### config.mk
export PLATFORM = asap7
export DESIGN_NAME = tx_word_serialiser_flat
export DESIGN_NICKNAME = d
export VERILOG_FILES = /design/src/rtl/tx_word_serialiser_if.sv /design/src/rtl/tx_word_serialiser.sv /design/src/flat_wrapper.sv
export SDC_FILE = /design/constraint.sdc
export NUM_CORES = 1
export LEC_CHECK = 0
export ABC_AREA = 0
export BUFFER_PORTS_ARGS = -buffer_cell BUFx2_ASAP7_75t_R
export CAP_MARGIN = 5
export CORE_UTILIZATION = 40
export CORNER = TC
export CTS_BUF_LIST = BUFx4_ASAP7_75t_R BUFx8_ASAP7_75t_R
export DETAILED_ROUTE_END_ITERATION = 12
export PLACE_DENSITY = 0.55
export REMOVE_ABC_BUFFERS = 1
export SLEW_MARGIN = 30
export SYNTH_ARGS = -nofsm -noshare
export SYNTH_HDL_FRONTEND = slang
export SYNTH_SLANG_ARGS = --single-unit
### constraint.sdc
# times in ps, capacitances in fF
create_clock -name i_clock -period 740 [get_ports i_clock]
set_input_delay 37 -clock i_clock [delete_from_list [all_inputs] [get_ports i_clock]]
set_output_delay 37 -clock i_clock [all_outputs]
set_load 2 [all_outputs]
### src/rtl/tx_word_serialiser_if.sv
// Push-side bus between the data router (master) and tx_word_serialiser (slave).
// The router drives a word plus strobe; the serialiser reports FIFO full and fill level.
interface tx_word_serialiser_if #(
    parameter int unsigned FIFO_DEPTH_LOG2 = 3
);
    logic                     i_word_valid;
    logic [31:0]              i_word;
    logic                     o_busy;
    logic [FIFO_DEPTH_LOG2:0] o_fifo_level;

    modport master (
        output i_word_valid,
        output i_word,
        input  o_busy,
        input  o_fifo_level
    );

    modport slave (
        input  i_word_valid,
        input  i_word,
        output o_busy,
        output o_fifo_level
    );
endinterface

### src/rtl/tx_word_serialiser.sv
// tx_word_serialiser: buffers 32-bit router words in a small FIFO and feeds them, MSB
// first, one byte at a time into a byte-wide UART transmitter.
// Optional feature macro: TX_WORD_SERIALISER_OVERFLOW_EN enables the sticky o_overflow
// flag; without it o_overflow is tied low.
module tx_word_serialiser #(
    parameter int unsigned FIFO_DEPTH_LOG2 = 3,
    parameter int unsigned ACK_TIMEOUT     = 4
) (
    input  logic                 i_clock,
    input  logic                 i_reset,
    tx_word_serialiser_if.slave  push,
    output logic [7:0]           o_tx_byte,
    output logic                 o_tx_start,
    input  logic                 i_tx_busy,
    output logic                 o_idle,
    output logic                 o_overflow
);
    localparam int unsigned AW    = FIFO_DEPTH_LOG2;
    localparam int unsigned DEPTH = 1 << FIFO_DEPTH_LOG2;
    localparam int unsigned CW    = $clog2(ACK_TIMEOUT + 1) + 1;

    localparam logic [AW:0]   LEVEL_FULL = (AW + 1)'(DEPTH);
    localparam logic [CW-1:0] ACK_LAST   = CW'(ACK_TIMEOUT - 1);

    typedef enum logic [1:0] {StIdle, StIssue, StAck, StDrain} state_e;

    logic [31:0]   mem [DEPTH];
    logic [AW-1:0] wr_ptr_q;
    logic [AW-1:0] rd_ptr_q;
    logic [AW:0]   level_q;
    logic [AW:0]   level_d;
    logic          busy_q;
    logic          idle_q;

    state_e        state_q;
    logic [31:0]   shift_q;
    logic [1:0]    byte_cnt_q;
    logic [CW-1:0] ack_cnt_q;
    logic          tx_start_q;
    logic [7:0]    tx_byte_q;

    logic push_ok;
    logic pop;
    logic fsm_idle_next;

    // Full is judged on the current level, so a push into a full FIFO is lost even
    // when the FSM pops in the same cycle.
    assign push_ok = push.i_word_valid && (level_q != LEVEL_FULL);
    assign pop     = (state_q == StIdle) && (level_q != '0);

    // FSM will be in IDLE after this edge without having popped.
    assign fsm_idle_next = ((state_q == StIdle) && (level_q == '0)) ||
                           ((state_q == StDrain) && !i_tx_busy && (byte_cnt_q == 2'd3));

    // Next FIFO level from accepted push and pop.
    always_comb begin
        level_d = level_q;
        if (push_ok && !pop) begin
            level_d = level_q + 1'b1;
        end else if (!push_ok && pop) begin
            level_d = level_q - 1'b1;
        end
    end

    // Word storage; contents need no reset since the pointers gate every read.
    always_ff @(posedge i_clock) begin
        if (push_ok) begin
            mem[wr_ptr_q] <= push.i_word;
        end
    end

    // Pointers, level and the registered full/idle status.
    always_ff @(posedge i_clock) begin
        if (i_reset) begin
            wr_ptr_q <= '0;
            rd_ptr_q <= '0;
            level_q  <= '0;
            busy_q   <= 1'b0;
            idle_q   <= 1'b1;
        end else begin
            if (push_ok) begin
                wr_ptr_q <= wr_ptr_q + 1'b1;
            end
            if (pop) begin
                rd_ptr_q <= rd_ptr_q + 1'b1;
            end
            level_q <= level_d;
            busy_q  <= (level_d == LEVEL_FULL);
            idle_q  <= (level_d == '0) && fsm_idle_next;
        end
    end

    // Byte serialiser FSM: pop, issue a start, wait for the UART to ack, wait for it to drain.
    always_ff @(posedge i_clock) begin
        if (i_reset) begin
            state_q    <= StIdle;
            shift_q    <= '0;
            byte_cnt_q <= '0;
            ack_cnt_q  <= '0;
            tx_start_q <= 1'b0;
            tx_byte_q  <= '0;
        end else begin
            tx_start_q <= 1'b0;
            unique case (state_q)
                StIdle: begin
                    if (level_q != '0) begin
                        shift_q    <= mem[rd_ptr_q];
                        byte_cnt_q <= '0;
                        state_q    <= StIssue;
                    end
                end
                StIssue: begin
                    if (!i_tx_busy) begin
                        tx_start_q <= 1'b1;
                        tx_byte_q  <= shift_q[31:24];
                        ack_cnt_q  <= '0;
                        state_q    <= StAck;
                    end
                end
                StAck: begin
                    // A UART that never raises busy is assumed to have taken the byte.
                    if (i_tx_busy || (ack_cnt_q == ACK_LAST)) begin
                        state_q <= StDrain;
                    end else begin
                        ack_cnt_q <= ack_cnt_q + 1'b1;
                    end
                end
                StDrain: begin
                    if (!i_tx_busy) begin
                        shift_q    <= {shift_q[23:0], 8'h00};
                        byte_cnt_q <= byte_cnt_q + 1'b1;
                        state_q    <= (byte_cnt_q == 2'd3) ? StIdle : StIssue;
                    end
                end
                default: state_q <= StIdle;
            endcase
        end
    end

`ifdef TX_WORD_SERIALISER_OVERFLOW_EN
    logic overflow_q;

    // Sticky record of any push lost to a full FIFO.
    always_ff @(posedge i_clock) begin
        if (i_reset) begin
            overflow_q <= 1'b0;
        end else if (push.i_word_valid && !push_ok) begin
            overflow_q <= 1'b1;
        end
    end

    assign o_overflow = overflow_q;
`else
    assign o_overflow = 1'b0;
`endif

    assign push.o_busy       = busy_q;
    assign push.o_fifo_level = level_q;
    assign o_tx_byte         = tx_byte_q;
    assign o_tx_start        = tx_start_q;
    assign o_idle            = idle_q;
endmodule
### src/flat_wrapper.sv
// flat-port wrapper written by rule: the top's interface ports become plain ports
module tx_word_serialiser_flat 
#(
    parameter int unsigned FIFO_DEPTH_LOG2 = 3,
    parameter int unsigned ACK_TIMEOUT     = 4
)
  (i_clock, i_reset, o_tx_byte, o_tx_start, i_tx_busy, o_idle, o_overflow, push_i_word_valid, push_i_word, push_o_busy, push_o_fifo_level);
  tx_word_serialiser_if #(.FIFO_DEPTH_LOG2(FIFO_DEPTH_LOG2)) push_i ();
  input  logic i_clock;
  input  logic i_reset;
  output logic [7:0] o_tx_byte;
  output logic o_tx_start;
  input  logic i_tx_busy;
  output logic o_idle;
  output logic o_overflow;
  input wire logic [$bits(push_i.i_word_valid)-1:0] push_i_word_valid;
  input wire logic [$bits(push_i.i_word)-1:0] push_i_word;
  output wire logic [$bits(push_i.o_busy)-1:0] push_o_busy;
  output wire logic [$bits(push_i.o_fifo_level)-1:0] push_o_fifo_level;
  assign push_i.i_word_valid = push_i_word_valid;
  assign push_i.i_word = push_i_word;
  assign push_o_busy = push_i.o_busy;
  assign push_o_fifo_level = push_i.o_fifo_level;
  tx_word_serialiser #(.FIFO_DEPTH_LOG2(FIFO_DEPTH_LOG2), .ACK_TIMEOUT(ACK_TIMEOUT)) u_core (.i_clock(i_clock), .i_reset(i_reset), .push(push_i), .o_tx_byte(o_tx_byte), .o_tx_start(o_tx_start), .i_tx_busy(i_tx_busy), .o_idle(o_idle), .o_overflow(o_overflow));
endmodule
======== Yosys cells after proc, flatten, opt, wreduce, memory -nomap -nowiden ========
Memories as Yosys holds them, arrays and structs flattened. A register that Yosys moved wholly into a read port is not among the register bits.
Cells that the tools add are included.
Widths: inputs -> output; s select.
operators by class
  add/subtract/negate cells ............... 6
  equal/unequal tests ..................... 12
  mux-type cells .......................... 22
  bitwise gates (word level) .............. 2
  reductions and logical operators ........ 24
operator list
  kind                 count
  $mux 32              2
  $pmux 32 s2          1
  $mux 4               4
  $mux 2               6
  $add 4x1->4 const B  2
  $logic_and 1x1->1    8
  $logic_not 4->1      2
  $ne 2x2->1 const B   4
  $pmux 2 s4           1
  $pmux 4 s2           1
  $add 3x1->3 const B  2
  $eq 2x2->1 const B   3
  $mux 3               2
  $reduce_and 3->1     2
  $eq 4x2->1 const B   1
  $eq 4x4->1 const B   1
  $mux 1               4
  $ne 4x4->1 const B   1
  $pmux 2 s2           1
  $reduce_and 4->1     1
  $reduce_bool 2->1    2
  $reduce_bool 4->1    1
  $sub 4x1->4 const B  1
  $logic_not 1->1      3
  other kinds (8)      10
storage, ports and cells
  register bits after elaboration ......... 61
  memory bits (writable) .................. 256
  logic and storage cells ................. 78
  memories kept ........................... 1
memory list
  name        words  width  read ports  clocked after memory_dff  wr ports  line                      RTL
  u_core.mem  8      32     1           1                         1         tx_word_serialiser.sv:27  logic [31:0] mem [DEPTH];

======== Logic depth before layout (Yosys ltp) ========
Gate-level depths: netlist (run 1).
  depth after elaboration ................. 8
  depth in mapped cells ................... 9
  mapped depth without buffers ............ 5

======== Worst setup path before layout (run 1) ========
No wires, ideal clock.
  path kind ............................... register -> register
  from .................................... register u_core.level_q[2] (netlist: u_core.push.o_fifo_level[2])
  to ...................................... memory u_core.mem[3][3]
  setup time .............................. 17.5 ps
  arrival ................................. 252.2 ps
  required time ........................... 722.5 ps
  path slack .............................. 470.3 ps
  cell stages (with the launch flop) ...... 9
  path buffers ............................ 3
  cells stage by stage .................... DFFHQNx1 BUFx6f AND3x1 AO21x1 OR4x1 BUFx4f BUFx6f NAND2x1 OA21x2
between the ends
  longest elaborated chain between the ends .. 4
RTL lines
  what                          line                      RTL
  start, declared               tx_word_serialiser.sv:30  logic [AW:0] level_q;
  start signal, assigned        tx_word_serialiser.sv:87  level_q <= level_d;
  $ne 4x4->1                    tx_word_serialiser.sv:48  assign push_ok = push.i_word_valid && (level_q != LEVEL_FULL);
  $logic_and 1x1->1             tx_word_serialiser.sv:48
  $mux 1                        tx_word_serialiser.sv:67  if (push_ok) begin
  $mux 1 (implied by the code)  tx_word_serialiser.sv:68  mem[wr_ptr_q] <= push.i_word;
  end, declared                 tx_word_serialiser.sv:27
Every way passes these cells.

======== Worst setup path after layout (run 1) ========
  from .................................... register u_core.level_q[2] (netlist: u_core.push.o_fifo_level[2])
  to ...................................... memory u_core.mem[1][30]
Same word-level chain as after synthesis.

==> results of run 1 <==
## Yosys cell counts (2+ instances only)
cell	count	area, um^2
OA211x2	108	12.6
AO21x2	28	2.86
BUFx3	25	2.19
AOI21x1	13	1.52
BUFx6f	15	2.19
OR5x1	2	0.233
BUFx2	84	6.12
OAI21x1	36	4.20
AND3x1	60	5.25
XNOR2x2	8	1.28
AO33x2	16	2.33
BUFx12f	4	1.05
OA21x2	69	7.04
OR3x1	89	7.79
AO21x1	191	16.7
OR4x1	4	0.408
DFFHQNx1	320	93.3
AND4x1	5	0.510
NOR2x1	201	17.6
INVx1	125	5.47
OR2x2	3	0.262
NAND2x1	215	18.8
BUFx4f	5	0.583
AND2x2	15	1.31
## final timing paths
check	from	to	slack (ps)	cells after the start
max	u_core.push.o_fifo_level[2]	u_core.mem[1][30]	272	6
min	push_i_word[10]	u_core.mem[2][10]	4	3
max reg2reg	u_core.push.o_fifo_level[2]	u_core.mem[1][30]	272	6
min reg2reg	u_core.mem[7][23]	u_core.mem[7][23]	66	2
## cells in the final DEF (no fill, tap or decap), types with 2 or more instances in the layout
master    count
AND2x2       15
AND3x1       60
AND4x1        5
AO21x1      191
AO21x2       28
AO33x2       16
AOI21x1      13
BUFx2       109
BUFx3        11
BUFx4        19
BUFx6f       13
BUFx8        52
DFFHQNx1    318
INVx1       123
INVx2         5
NAND2x1     215
NOR2x1      201
OA211x2     108
OA21x2       69
OAI21x1      36
OR2x2         3
OR3x1        89
OR4x1         4
OR5x1         2
XNOR2x2       8
## critical path: stages (launching register included)
cell,delay [ps]
DFFHQNx1,80
NAND3x2,40
OA211x2,80
AND3x2,120
BUFx3,71
NOR2x1,21
AO21x2,28
## power breakdown
group	internal, uW	leakage (uW)	total [uW]	switching [uW]
logic	362	0.114	650	288
clock network	283	0.0150	471	188
registers	775	0.0715	899	125
total	1420	0.201	2020	601
## cell type report
type | count | share of cell area [%]
tie cells | 1 | 0.0192
multi-input cells | 1070 | 44.7
inverters | 126 | 2.43
well taps | 170 | 2.17
flip-flops and latches | 320 | 40.9
repair buffers | 134 | 4.82
clock buffers | 71 | 4.84
clock inverters | 4 | 0.128
## registers in the layout (all words and copies together) (netlist names), named ones only
signal,cells
u_core.mem,256
u_core.shift_q,32
u_core.o_tx_byte,8
u_core.ack_cnt_q,4
u_core.push.o_fifo_level,4
u_core.rd_ptr_q,3
u_core.wr_ptr_q,3
u_core.byte_cnt_q,2
u_core.state_q,2
u_core.o_idle,1
u_core.o_tx_start,1
u_core.push.o_busy,1
## metrics by stage
| stage | instances | utilization, % |
|---|---|---|
| after floorplan | 1517 | - |
| after global placement | 1756 | 40.1 |
| after detailed placement | 1762 | 40.3 |
| after CTS | 1891 | 43.1 |
| after global routing | 1896 | 43.2 |
| final | 1896 | 43.2 |
## metal layers
| layer | vias up | GRT usage, % | share of wire [%] |
|---|---|---|---|
| M2 | 7710 | 21.0 | 45 |
| M7 | - | 0 | 0 |
| M6 | 0 | 0 | 0 |
| M1 | 5609 | - | - |
| M3 | 458 | 16.8 | 47 |
| M4 | 91 | 1.99 | 6.0 |
| M5 | 0 | 1.56 | 2.1 |
## logic make-up after synthesis
logic type                after synthesis  synth area share [%]
xor gates and xnor gates                9                 0.678
buffers and inverters                 259                  8.29
AOI/OAI and AO/OA                     465                  22.5
DFF                                   320                  43.8
and+or+nand+nor                       596                  24.7
other                                   1                0.0205
==> results.json, run 1 <==
{
  "ys_warn_count": 1,
  "cts_setup_buffers": 0,
  "syn_inst": 1650,
  "finClkSkew_ps": 5.27,
  "syn_area_per_cell_um2": 0.129,
  "dr_total_vias": 13900,
  "slew_violations": 0,
  "track_usage_pct": 8.49,
  "maxCapViolCount": 0,
  "wl_m3_um": 2050,
  "powerDensity_nw_per_um2": 8850,
  "fin_setup_tns_ps": 0,
  "fp.dieArea_um2": 629,
  "p_leak_uw": 0.201,
  "dr.pass1.iters": 4,
  "worst_slew_pin_slew_ps": 249,
  "period_needed_ps": 468,
  "wl_per_cell_um": 2.31,
  "synth_seq_cells": 320,
  "wl_m4_um": 264,
  "path_max_fanout": 41,
  "fp.dieH_um": 25.1,
  "insertion_delay_ps": 84,
  "timing.final.ws_setup_ps": 272,
  "clk_pin_slew_ps": 15,
  "fillerInstances": 2652,
  "via_per_inst": 7.31,
  "h-tree-depth": 2,
  "cts-buffers-inserted": 41,
  "drive_above_1_share_pct": 27.0,
  "crit_path_start_kind": "register",
  "wl_um": 4390,
  "hold_viol_final": 0,
  "synthFlopType": "DFFHQNx1",
  "grt_pass1_vias": 12600,
  "arrival_ps": 546,
  "critPathCaptureType": "register",
  "core_area_um2": 528,
  "place_ws_ps": 276,
  "required_ps": 818,
  "fin_crit_sh_pct": 63.3,
  "die_w_um": 25.1,
  "syn2layout_area_growth_pct": 7.16,
  "io_pins": 52,
  "path_class": "register to register",
  "gp_congestion": 0.542,
  "synth_cell_type_count": 33,
  "cts_tree": "done",
  "multi_input_area_um2": 102,
  "async_flop_share_pct": 0,
  "dpl_cell_area_um2": 213,
  "ant_nets": 0,
  "min_path_type": "input port to register",
  "drt_iter0_drc": 256,
  "synth-seq-area-share_pct": 43.8,
  "cts_resized": 0,
  "n_antenna_cell": 0,
  "cts-root-buf": "BUFx8",
  "wl_m2_um": 1980,
  "portBuffers": 50,
  "totalPowerFinal_uw": 2020,
  "post-dp-hpwl_um": 2530,
  "grt_pass1_wl_um": 6750,
  "fin_nets": 1730,
  "setup_viol": 0,
  "max_slew_margin_pct": 22.1,
  "clock_path_buffers": 3,
  "irDropWorstVdd_mv": 2.16,
  "overflow": 0,
  "whs_ps": 4.47,
  "hold_buffers": 54,
  "grt_max_degree": 105,
  "grt_setup_unrepaired": "false",
  "status": "complete, no violations",
  "rows": 85,
  "seq_area_um2": 93.4,
  "fin_area_um2": 228,
  "drc_errors": 0,
  "initial_core_util_pct": 40.3,
  "clock.fmax_ghz": 2.14,
  "cts_sinks": 320,
  "synth_area_um2": 213
}
Note: power is estimated with default switching activity, not from simulation.
==> run 2, diff against run 1 <==
==> constraint.sdc (replaced) <==
# times in ps, capacitances in fF
create_clock -name i_clock -period 480 [get_ports i_clock]
set_input_delay 24 -clock i_clock [delete_from_list [all_inputs] [get_ports i_clock]]
set_output_delay 24 -clock i_clock [all_outputs]
set_load 2 [all_outputs]
==> run 2 against run 1 <==
Effect of this change: via count is 0.22% lower; power is 53% higher; critical path depth is 1 higher; largest cell class unchanged.
==> results.json, run 2 (synthesis results as in run 1) <==
{
  "arrival_ps": 438,
  "combPwrFrac_pct": 32.9,
  "largest_reg_flops": 256,
  "grt_max_degree": 81,
  "period_needed_ps": 367,
  "irDropWorstVdd_mv": 3.82,
  "required_ps": 551,
  "cts_tree": "done",
  "via_per_inst": 7.23,
  "initial_core_util_pct": 40.3,
  "finClkSkew_ps": 5.27,
  "intPower_uw": 2170,
  "fp.dieArea_um2": 629,
  "grt_pass1_vias": 12500,
  "fp.dieH_um": 25.1,
  "slew_violations": 0,
  "cts_sinks": 320,
  "cts_setup_buffers": 0,
  "p_leak_uw": 0.201,
  "fin_crit_sh_pct": 76.5,
  "path_cells": "NAND3x2 -> OA211x2 -> BUFx3 -> NAND2x1 -> BUFx3 -> NAND2x1 -> OA21x2",
  "layout_commonest_cell": "DFFHQNx1",
  "seq_area_um2": 93.4,
  "setup_viol": 0,
  "fillerInstances": 2640,
  "status": "complete, no violations",
  "die_w_um": 25.1,
  "syn2layout_area_growth_pct": 7.59,
  "multi_input_area_um2": 102,
  "max_stage_delay_ps": 84,
  "path_buf_inv": 2,
  "critPathCaptureType": "register",
  "cpMaxStageDelayCell": "DFFHQNx1",
  "timing.final.ws_setup_ps": 113,
  "cts-buffers-inserted": 41,
  "powerDensity_nw_per_um2": 13500,
  "wl_um": 4270,
  "wl_per_cell_um": 2.23,
  "rows": 85,
  "insertion_delay_ps": 84,
  "track_usage_pct": 8.31,
  "hold_viol_final": 0,
  "post-dp-hpwl_um": 2420,
  "overflow": 0,
  "critPathTopFamily": "buffers and inverters",
  "ant_nets": 0,
  "maxCapViolCount": 0,
  "fin_area_um2": 229,
  "p_seq_share_pct": 44.5,
  "dr.pass1.iters": 4,
  "clock.fmax_ghz": 2.72,
  "path_max_fanout": 41,
  "h-tree-depth": 2,
  "fin_setup_tns_ps": 0,
  "crit_path_start_kind": "register",
  "final_cells": 1913,
  "wl_m4_um": 261,
  "min_path_type": "input port to register",
  "portBuffers": 50,
  "max_slew_margin_pct": 41.3,
  "grt_setup_unrepaired": "false",
  "clock_path_buffers": 3,
  "power_frac_clock_pct": 22.6,
  "place_ws_ps": 116,
  "layout_common_cells": "DFFHQNx1, NAND2x1, NOR2x1",
  "clk_pin_slew_ps": 15,
  "drc_errors": 0,
  "n_antenna_cell": 0,
  "io_pins": 52,
  "core_area_um2": 528,
  "dpl_cell_area_um2": 213,
  "drive_above_1_share_pct": 27.7,
  "power_switching_uw": 926,
  "cts-root-buf": "BUFx8",
  "p_sw_share_pct": 29.9,
  "path_class": "register to register",
  "fin_nets": 1752,
  "largest_register": "u_core.mem",
  "worst_slew_pin_slew_ps": 188,
  "gp_congestion": 0.540,
  "wl_m2_um": 1950,
  "drt_iter0_drc": 288,
  "grt_pass1_wl_um": 6620,
  "place_inst": 1765,
  "wl_m3_um": 1960,
  "dr_total_vias": 13800
}
## run 2: what timing repair did
item	in CTS	in global routing
hold buffers	78	0
hold endpoints to repair	271	0
resized for setup	0	0
## run 2: through the flow
step / utilization (%) / hold WS (ps) / total power, uW
after floorplan: - / 18.7 / 2290
after global placement: 40.3 / 61.2 / 2410
after detailed placement: 40.3 / 61.5 / 2410
after CTS: 43.4 / 1.12 / 3110
after global routing: 43.4 / 1.34 / 3200
final: 43.4 / 5.81 / 3090
## run 2: layout make-up
class	count	share of cell area, %
Clock buffer	63	4.49
Clock inverter	7	0.197
Inverter	126	2.42
Multi-Input combinational cell	1070	44.5
Sequential cell	320	40.7
Tap cell	170	2.16
Tie cell	1	0.0191
Timing Repair Buffer	156	5.47
## run 2: worst register-to-register path: stages, from the launching register on
cell	delay (ps)
DFFHQNx1	84
NAND3x2	38
OA211x2	39
BUFx3	48
NAND2x1	26
BUFx3	60
NAND2x1	36
OA21x2	25
## run 2: per-layer routing
metal / part of all wire [%] / vias up / track usage [%]
M1: - / 5648 / -
M2: 46 / 7606 / 21.1
M3: 46 / 503 / 15.9
M4: 6.1 / 80 / 1.68
M5: 2.3 / 0 / 1.91
M6: 0 / 0 / 0
M7: 0 / - / 0
## run 2: final timing paths
check,slack [ps],startpoint,to,cells past startpoint
setup / recovery,113,u_core.push.o_fifo_level[1],u_core.mem[7][2],7
hold reg to reg,66,u_core.mem[7][29],u_core.mem[7][29],2
setup reg to reg,113,u_core.push.o_fifo_level[1],u_core.mem[7][2],7
hold / removal,6,i_tx_busy,u_core.o_tx_start,4
## run 2: power by group through the flow
stage / registers (uW) / logic, uW / clock network [uW]
5_1_grt: 1390 / 1080 / 737
4_1_cts: 1380 / 1020 / 710
6_report: 1380 / 1020 / 699
2_1_floorplan: 1430 / 866 / 0
3_5_place_dp: 1400 / 1010 / 0
3_3_place_gp: 1400 / 1010 / 0
==> run 3, diff against run 2 <==
==> constraint.sdc (replaced) <==
# times in ps, capacitances in fF
create_clock -name i_clock -period 346 [get_ports i_clock]
set_input_delay 17.3 -clock i_clock [delete_from_list [all_inputs] [get_ports i_clock]]
set_output_delay 17.3 -clock i_clock [all_outputs]
set_load 2 [all_outputs]
==> run 3 against run 2 <==
Effect of this change: sequential share of layout area fell by 1.0 points; hold slack got worse by 1.7 ps; final cell count rose by 3.5%; global-route usage grew 0.35 points; critical path type unchanged; largest power group unchanged.
==> results.json, run 3 (synthesis results as in run 1) <==
{
  "status": "complete, no violations",
  "route.top_layer_used": "M5",
  "cts_setup_buffers": 0,
  "max_stage_delay_ps": 78,
  "io_pins": 52,
  "syn2layout_area_growth_pct": 10.3,
  "final_cells": 1979,
  "clock_path_buffers": 3,
  "clk_pin_slew_ps": 15,
  "wl_um": 4470,
  "drt_iter0_drc": 285,
  "finish.utilization_pct": 44.5,
  "worst_slew_pin_slew_ps": 146,
  "layout_commonest_cell": "DFFHQNx1",
  "wl_m3_um": 2050,
  "totalPowerFinal_uw": 4360,
  "cpMaxStageDelayCell": "DFFHQNx1",
  "largest_reg_flops": 256,
  "clock.fmax_ghz": 3.03,
  "multi_input_area_um2": 102,
  "finClkSkew_ps": 6.62,
  "path_max_fanout": 48,
  "maxCapViolCount": 0,
  "hold_viol_final": 0,
  "initial_core_util_pct": 40.3,
  "min_path_type": "input port to register",
  "h-tree-depth": 2,
  "fp.dieH_um": 25.1,
  "gp_congestion": 0.537,
  "fillerInstances": 2712,
  "insertion_delay_ps": 86,
  "crit_path_start_kind": "register",
  "post-dp-hpwl_um": 2630,
  "dr.pass1.iters": 4,
  "max_slew_margin_pct": 54.4,
  "required_ps": 424,
  "fin_crit_sh_pct": 95.2,
  "ant_nets": 0,
  "grt_pass1_vias": 13100,
  "wl_per_cell_um": 2.26,
  "cts_resized": 0,
  "drc_errors": 0,
  "p_leak_uw": 0.210,
  "wl_m2_um": 2070,
  "dr_total_vias": 14300,
  "hold_buffers": 130,
  "cts_sinks": 320,
  "setup_viol": 0,
  "cts-buffers-inserted": 41,
  "path_cells": "NAND3x2 -> OA21x2 -> AND4x1 -> BUFx6f -> NOR2x1 -> AO21x1 -> BUFx2",
  "whs_ps": 4.07,
  "n_antenna_cell": 0,
  "die_w_um": 25.1,
  "via_per_inst": 7.22,
  "seq_area_um2": 93.4,
  "cts-root-buf": "BUFx8",
  "overflow": 0,
  "fin_nets": 1819,
  "hold_depth": 4,
  "portBuffers": 50,
  "rows": 85,
  "grt_pass1_wl_um": 6910,
  "cts_tree": "done",
  "grt_setup_unrepaired": "false",
  "fp.dieArea_um2": 629,
  "grt_max_degree": 81,
  "period_needed_ps": 330,
  "arrival_ps": 408,
  "layout_common_cells": "DFFHQNx1, NAND2x1, NOR2x1",
  "powerDensity_nw_per_um2": 18600,
  "wl_m4_um": 254,
  "slew_violations": 0,
  "path_class": "register to register",
  "place_inst": 1779,
  "largest_register": "u_core.mem",
  "irDropWorstVdd_mv": 3.80,
  "drive_above_1_share_pct": 30.3,
  "track_usage_pct": 8.66,
  "critPathCaptureType": "register",
  "reg2reg_depth": 7,
  "core_area_um2": 528
}
==> run 3: cell types whose count changed in the layout (fill, tap and decap cells not counted), sizes merged <==
cell / before / now
BUF: 219 / 288
INV: 133 / 130
==> run 3: worst max-delay path, delay by kind of cell, from the launching register on <==
kind / cells / cell delay, ps
compound gates: 2 / 63
buf+inv: 2 / 63
flops: 1 / 78
simple gates: 3 / 96
==> run 3: power by group <==
group,internal (uW),switching (uW)
Clock,580,396
Combinational,817,659
Sequential,1660,249
==> run 3: final cells by class <==
cell class | instances | area share (%)
Multi-Input combinational cell | 1070 | 43.4
Sequential cell | 320 | 39.8
Timing Repair Buffer | 223 | 7.75
Clock buffer | 65 | 4.47
Inverter | 126 | 2.36
Tap cell | 170 | 2.11
Clock inverter | 4 | 0.137
Tie cell | 1 | 0.0186
==> run 3: through the flow <==
stage / instance area (um^2) / TNS, ps / setup slack [ps]
final: 235 / 0 / 16.5
after global routing: 235 / 0 / 3.85
after CTS: 235 / 0 / 23.4
after detailed placement: 214 / 0 / 43.1
after global placement: 214 / 0 / 48.9
after floorplan: 201 / -41866 / -618
==> run 3: per-layer routing <==
metal  vias up  track usage (%)
M1        5781                -
M2        7926             22.2
M3         491             16.7
M4          85             1.49
M5           0             1.88
M6           0                0
M7           -                0
==> run 3: final timing paths <==
check                              start           endpoint  slack (ps)
min reg2reg            u_core.mem[7][27]  u_core.mem[7][27]          65
max          u_core.push.o_fifo_level[0]  u_core.mem[4][21]          16
min                      push_i_word[17]  u_core.mem[5][17]           4
max reg2reg  u_core.push.o_fifo_level[0]  u_core.mem[4][21]          16
